<file path="src/rtl/display_scan_decoder_if.sv">
// ============================================================================
// Module      : display_scan_decoder_if
// Description : Bus between the timer/control side and the display scan
//               decoder. Carries the three BCD digits and the status flags
//               toward the decoder, and the 7-segment drive back out.
//   minutes       4  BCD minutes digit
//   seconds_tens  4  BCD tens-of-seconds digit
//   seconds_ones  4  BCD ones-of-seconds digit
//   mag_on        1  magnetron running (cooking)
//   timer_done    1  countdown reached zero
//   seg           7  segments {g,f,e,d,c,b,a}, active-low
//   an            3  digit enables, active-low (0=ones,1=tens,2=minutes)
//   colon         1  colon LED, active-high
// Revision    : 1.0 - initial release
// ============================================================================
`default_nettype none

interface display_scan_decoder_if;
    logic [3:0] minutes;
    logic [3:0] seconds_tens;
    logic [3:0] seconds_ones;
    logic       mag_on;
    logic       timer_done;
    logic [6:0] seg;
    logic [2:0] an;
    logic       colon;

    // Timer/control side: supplies digits and flags, observes display drive.
    modport master (
        output minutes, seconds_tens, seconds_ones, mag_on, timer_done,
        input  seg, an, colon
    );

    // Decoder side.
    modport slave (
        input  minutes, seconds_tens, seconds_ones, mag_on, timer_done,
        output seg, an, colon
    );
endinterface

`default_nettype wire

</file>
<file path="src/rtl/display_scan_decoder.sv">
// ============================================================================
// Module      : display_scan_decoder
// Description : Time-multiplexed driver for a three-digit common-anode
//               7-segment display. Snapshots the timer digits once per scan
//               frame, applies leading-zero blanking, blinks the colon while
//               cooking and flashes the whole display when the timer is done.
// Ports       :
//   clk    in   system clock
//   clear  in   synchronous reset, active-high
//   bus    slave modport of display_scan_decoder_if (digits, flags, drive)
// Parameters  :
//   SCAN_DIV      clk cycles each digit is driven (>= 2)
//   BLINK_FRAMES  scan frames per blink half-period (>= 1)
// Revision    : 1.0 - initial release
// ============================================================================
`default_nettype none

module display_scan_decoder #(
    parameter int SCAN_DIV     = 1000,
    parameter int BLINK_FRAMES = 50
) (
    input  wire logic              clk,
    input  wire logic              clear,
    display_scan_decoder_if.slave  bus
);

    localparam int SCAN_W  = $clog2(SCAN_DIV);
    localparam int FRAME_W = (BLINK_FRAMES > 1) ? $clog2(BLINK_FRAMES) : 1;

    localparam logic [SCAN_W-1:0]  SCAN_LAST  = SCAN_W'(SCAN_DIV - 1);
    localparam logic [FRAME_W-1:0] FRAME_LAST = FRAME_W'(BLINK_FRAMES - 1);

    localparam logic [6:0] SEG_BLANK = 7'h7F;
    localparam logic [6:0] SEG_DASH  = 7'h3F;

    typedef enum logic [1:0] {
        DIG_ONES = 2'd0,
        DIG_TENS = 2'd1,
        DIG_MIN  = 2'd2
    } digit_t;

    logic [SCAN_W-1:0]  scan_cnt_q;
    digit_t             digit_sel_q;
    logic [FRAME_W-1:0] frame_cnt_q;
    logic               blink_phase_q;
    logic [3:0]         snap_min_q;
    logic [3:0]         snap_tens_q;
    logic [3:0]         snap_ones_q;
    logic [6:0]         seg_q;
    logic [2:0]         an_q;
    logic               colon_q;

    logic               scan_wrap;
    logic               frame_end;
    digit_t             digit_sel_d;
    logic [3:0]         digit_val;
    logic               digit_blank;
    logic [2:0]         an_d;
    logic [6:0]         seg_d;
    logic               dark;

    // BCD to active-low {g,f,e,d,c,b,a}; non-decimal codes show a dash.
    function automatic logic [6:0] bcd_to_seg(input logic [3:0] v);
        logic [6:0] s;
        case (v)
            4'd0:    s = 7'h40;
            4'd1:    s = 7'h79;
            4'd2:    s = 7'h24;
            4'd3:    s = 7'h30;
            4'd4:    s = 7'h19;
            4'd5:    s = 7'h12;
            4'd6:    s = 7'h02;
            4'd7:    s = 7'h78;
            4'd8:    s = 7'h00;
            4'd9:    s = 7'h10;
            default: s = SEG_DASH;
        endcase
        return s;
    endfunction

    always_comb begin
        scan_wrap = (scan_cnt_q == SCAN_LAST);
        frame_end = scan_wrap && (digit_sel_q == DIG_MIN);

        digit_sel_d = digit_sel_q;
        case (digit_sel_q)
            DIG_ONES: digit_sel_d = DIG_TENS;
            DIG_TENS: digit_sel_d = DIG_MIN;
            default:  digit_sel_d = DIG_ONES;
        endcase

        // Blanking tests the snapshot for zero, so a dash (10..15) is
        // never suppressed.
        digit_val   = snap_ones_q;
        digit_blank = 1'b0;
        an_d        = 3'b111;
        case (digit_sel_q)
            DIG_ONES: begin
                digit_val   = snap_ones_q;
                digit_blank = 1'b0;
                an_d        = 3'b110;
            end
            DIG_TENS: begin
                digit_val   = snap_tens_q;
                digit_blank = (snap_min_q == 4'd0) && (snap_tens_q == 4'd0);
                an_d        = 3'b101;
            end
            DIG_MIN: begin
                digit_val   = snap_min_q;
                digit_blank = (snap_min_q == 4'd0);
                an_d        = 3'b011;
            end
            default: begin
                digit_val   = 4'd0;
                digit_blank = 1'b1;
                an_d        = 3'b111;
            end
        endcase

        seg_d = digit_blank ? SEG_BLANK : bcd_to_seg(digit_val);
        dark  = bus.timer_done && blink_phase_q;
    end

    always_ff @(posedge clk) begin
        if (clear) begin
            scan_cnt_q    <= '0;
            digit_sel_q   <= DIG_ONES;
            frame_cnt_q   <= '0;
            blink_phase_q <= 1'b0;
            snap_min_q    <= 4'd0;
            snap_tens_q   <= 4'd0;
            snap_ones_q   <= 4'd0;
            seg_q         <= SEG_BLANK;
            an_q          <= 3'b111;
            colon_q       <= 1'b0;
        end else begin
            scan_cnt_q <= scan_wrap ? '0 : scan_cnt_q + 1'b1;
            if (scan_wrap) begin
                digit_sel_q <= digit_sel_d;
            end

            // Latching on the last cycle of the frame keeps all three digits
            // of the next frame coherent; the blink update shares this edge.
            if (frame_end) begin
                snap_min_q  <= bus.minutes;
                snap_tens_q <= bus.seconds_tens;
                snap_ones_q <= bus.seconds_ones;
                if (frame_cnt_q == FRAME_LAST) begin
                    frame_cnt_q   <= '0;
                    blink_phase_q <= ~blink_phase_q;
                end else begin
                    frame_cnt_q <= frame_cnt_q + 1'b1;
                end
            end

            // seg and an update on the same edge so no digit shows the
            // neighbour's pattern.
            seg_q   <= seg_d;
            an_q    <= dark ? 3'b111 : an_d;
            colon_q <= (bus.timer_done || bus.mag_on) ? ~blink_phase_q : 1'b1;
        end
    end

    assign bus.seg   = seg_q;
    assign bus.an    = an_q;
    assign bus.colon = colon_q;

endmodule

`default_nettype wire

</file>
<file path="src/flat_wrapper.sv">
// flat-port wrapper written by rule: the top's interface ports become plain ports
module display_scan_decoder_flat 
#(
    parameter int SCAN_DIV     = 1000,
    parameter int BLINK_FRAMES = 50
)
  (clk, clear, bus_minutes, bus_seconds_tens, bus_seconds_ones, bus_mag_on, bus_timer_done, bus_seg, bus_an, bus_colon);
  display_scan_decoder_if bus_i ();
  input  wire logic clk;
  input  wire logic clear;
  input wire logic [$bits(bus_i.minutes)-1:0] bus_minutes;
  input wire logic [$bits(bus_i.seconds_tens)-1:0] bus_seconds_tens;
  input wire logic [$bits(bus_i.seconds_ones)-1:0] bus_seconds_ones;
  input wire logic [$bits(bus_i.mag_on)-1:0] bus_mag_on;
  input wire logic [$bits(bus_i.timer_done)-1:0] bus_timer_done;
  output wire logic [$bits(bus_i.seg)-1:0] bus_seg;
  output wire logic [$bits(bus_i.an)-1:0] bus_an;
  output wire logic [$bits(bus_i.colon)-1:0] bus_colon;
  assign bus_i.minutes = bus_minutes;
  assign bus_i.seconds_tens = bus_seconds_tens;
  assign bus_i.seconds_ones = bus_seconds_ones;
  assign bus_i.mag_on = bus_mag_on;
  assign bus_i.timer_done = bus_timer_done;
  assign bus_seg = bus_i.seg;
  assign bus_an = bus_i.an;
  assign bus_colon = bus_i.colon;
  display_scan_decoder #(.SCAN_DIV(SCAN_DIV), .BLINK_FRAMES(BLINK_FRAMES)) u_core (.clk(clk), .clear(clear), .bus(bus_i));
endmodule
</file>
<file path="config.mk">
export PLATFORM = asap7
export DESIGN_NAME = display_scan_decoder_flat
export DESIGN_NICKNAME = d
export VERILOG_FILES = /design/src/rtl/display_scan_decoder_if.sv /design/src/rtl/display_scan_decoder.sv /design/src/flat_wrapper.sv
export SDC_FILE = /design/constraint.sdc
export NUM_CORES = 1
export LEC_CHECK = 0
export ABC_AREA = 1
export BUFFER_PORTS_ARGS = -buffer_cell BUFx2_ASAP7_75t_R
export CAP_MARGIN = 20
export CORE_ASPECT_RATIO = 0.75
export CORE_UTILIZATION = 55
export CORNER = WC
export DETAILED_ROUTE_END_ITERATION = 8
export GPL_ROUTABILITY_DRIVEN = 0
export PLACE_DENSITY = 0.77
export SETUP_SLACK_MARGIN = 50.0
export SLEW_MARGIN = 15
export SYNTH_ARGS = -nofsm -noshare
export SYNTH_HDL_FRONTEND = slang
export SYNTH_SLANG_ARGS = --single-unit
export TNS_END_PERCENT = 100
</file>
<file path="constraint.sdc">
# times in ps, capacitances in fF
create_clock -name clk -period 556 [get_ports clk]
set_clock_uncertainty 10 [all_clocks]
set_input_delay 166.8 -clock clk [delete_from_list [all_inputs] [get_ports clk]]
set_output_delay 166.8 -clock clk [all_outputs]
set_load 3 [all_outputs]
</file>
==> reports/results.tsv <==
metric	value	unit
first-pass GRT wire length	751	microns
die width	10.9	microns
1st-pass router iterations	3	
Worst EP required	600	ps
Vias/cell	5.84	
Setup-failing EPs final	0	
Routed Antenna Nets	0	
1st-iter DRT viols	22	
main flop type after synthesis	DFFHQNx1	
f_max	2080	MHz
Slew HR	44.9	%
combinational share of power	6.3	%
root buffer cell	BUFx2	
Detailed Place HPWL	343	microns
maximum VDD drop	1.22	mV
WL/cell	1.34	microns
Post CTS Setup Buffer Count	0	
Max H-tree Level	2	
post-layout min period	480	ps
crit-path max FO	19	
crit-path cells	INVx8 > NAND2x2 > INVx1 > NAND2x2 > BUFx6f > NOR2x1 > AOI211x1	
Avg Inst Size Synth	0.132	sq um
# rows	24	
worst min-delay path category	reg -> reg	
Max Cap Viol	0	
buffers and inverters on the worst path	3	
library cells used by synthesis	27	
Fin Setup TNS	0	ps
worst-skew pair later-pin latency	80	ps
core area	57.0	sq um
final-report hold violation count	0	
ys async rst share	0	%
LEAKAGE	0.430	uW
CP startpoint	u_core.digit_sel_q[1]	
CP endpoint kind	flip-flop	
Slowest-stage cell, CP	DFFHQNx1	
DR WL M4	30	microns
post_cts resized	0	
arrival time worst endpoint	524	ps
CP max stage delay	152	ps
crit path kind	reg -> reg	
total die area	93.9	sq um
M3 WL	189	microns
Setup WS post-layout	75.5	ps
Worst Hold Launch	u_core.snap_min_q[2]	
hold_buf cts	0	
fin crit share	86.4	%
Die H	8.65	microns
post-synth top area cell	DFFHQNx1	
RSZ-0062 raised after global routing	no	
max-slew violation count	0	
clock sink total	42	
I/O Pins	27	
vias in the first global route	1780	
CTS Buf Count	5	
Post-Synthesis Net Count	261	
Worst-path clk slew	58	ps
Area Growth Syn to Fin	9.37	%
slew of the pin with the lowest slew margin	176	ps
Setup crit start kind	flip-flop	
Reg power frac	60.6	%
CP most frequent cell	NAND2x2	
Switch Pwr	26.3	uW
synth cell count leaders	INVx1, DFFHQNx1, NOR2x1	
CTS tree	done	
pin count of the biggest net entering global routing	20	
WL final	433	microns
M2 WL	197	microns
R2R Path Start	u_core.digit_sel_q[1]	
via count	1880	
P per Cell Area	3310	nW/um^2
layout cell share with drive strength beyond 1	23.0	%
Switching Fraction	22.5	%
status	complete, no violations	
FILL cells	313	
post-synth top area share	37.8	%
Internal	90.4	uW
register area share after synthesis	37.8	%
count leader, synth	INVx1	
clock network power share	33.1	%
Syn Std Cell Area	32.4	sq um
Cells after Synth	245	
Ys Warns	1	
setup slack at placement	84.8	ps
Clock Tree Buf Depth	2	
Seq cells post-synth	42	
grt ovf	0	
count of port buffers added during placement	26	
Antenna diodes	0	
nets	289	
top post-synthesis cells by area	DFFHQNx1, NOR2x1, INVx1	
Crit path max-delay family	flip-flops	
Initial Util	56.8	%
Total GRT Usage	6.05	%
DRC	0	
-- placed cells by master (no fill, tap or decap), types with 2 or more instances in the layout --
| master | instances |
|---|---|
| AND2x2 | 4 |
| AND3x1 | 10 |
| AO21x1 | 6 |
| AOI211x1 | 10 |
| AOI21x1 | 17 |
| BUFx2 | 34 |
| DFFHQNx1 | 42 |
| INVx1 | 48 |
| INVx4 | 2 |
| NAND2x1 | 22 |
| NAND2x2 | 2 |
| NAND3x1 | 11 |
| NAND3x2 | 2 |
| NOR2x1 | 29 |
| NOR2x2 | 3 |
| NOR3x1 | 2 |
| OA21x2 | 6 |
| OAI21x1 | 8 |
| OR3x1 | 2 |
| OR4x1 | 3 |
| XOR2x2 | 5 |
-- cells by family after synthesis --
kind of cell | share of synthesized area [%]
fa+ha+maj | 0.405
compound gates | 17.9
flops | 37.8
buf+inv | 11.5
xor+xnor | 2.48
simple gates | 29.9
-- registers in the layout, indices dropped and copies added, names as in the netlist --
name,count
u_core.bus.an,3
u_core.blink_phase_q,1
u_core.snap_tens_q,4
u_core.bus.colon,1
u_core.snap_min_q,4
u_core.frame_cnt_q,6
u_core.scan_cnt_q,10
u_core.digit_sel_q,2
u_core.bus.seg,7
u_core.snap_ones_q,4
-- final cells by class --
type                       instances  area (sq um)  area share, %
timing repair buffer              29          2.19           6.18
clock buffer                       8         0.758           2.14
sequential                        42          12.2           34.6
inverter                          51          2.42           6.83
multi-input combinational        144          16.4           46.3
tap                               48          1.40           3.95
-- through the flow --
| step | instances | power (uW) | instance area, sq um | hold WS (ps) | utilization (%) |
|---|---|---|---|---|---|
| 5_1_grt | 322 | 120 | 35.4 | 76.2 | 62.1 |
| 6_report | 322 | 117 | 35.4 | 76.7 | 62.1 |
| 3_5_place_dp | 314 | 81.5 | 34.7 | 74.9 | 60.8 |
| 3_3_place_gp | 314 | 81.4 | 34.7 | 76.0 | 60.8 |
| 4_1_cts | 322 | 118 | 35.4 | 75.7 | 62.1 |
| 2_1_floorplan | 245 | 78.7 | 32.4 | 70.8 | - |
-- power by group through the flow --
stage               registers [uW]  logic (uW)  clock network [uW]
floorplan                     74.0        4.70                   0
global placement              74.0        7.43                   0
detailed placement            74.0        7.46                   0
CTS                           71.0        7.46                39.2
global route                  71.1        7.79                41.3
finish                        71.0        7.38                38.7
-- path summary, 6_finish.rpt --
kind	endpoint	slack, ps	depth (start not counted)
worst max register to register	u_core.snap_ones_q[2]	76	7
worst max-delay path	u_core.snap_ones_q[2]	76	7
worst min-delay path	u_core.snap_min_q[2]	77	1
worst min register to register	u_core.snap_min_q[2]	77	1
-- worst register-to-register path, stage delays in order (launching register included) --
cell	delay, ps
DFFHQNx1	152
INVx8	42
NAND2x2	39
INVx1	41
NAND2x2	62
BUFx6f	63
NOR2x1	26
AOI211x1	23
-- routing by layer --
layer | track usage [%] | up-vias | part of all wire (%)
M7 | 0 | - | 0
M4 | 2.49 | 18 | 6.9
M5 | 2.01 | 0 | 3.7
M6 | 0 | 0 | 0
M2 | 14.4 | 975 | 45
M3 | 10.7 | 64 | 44
M1 | - | 823 | -
(Power assumes the default switching activity.)
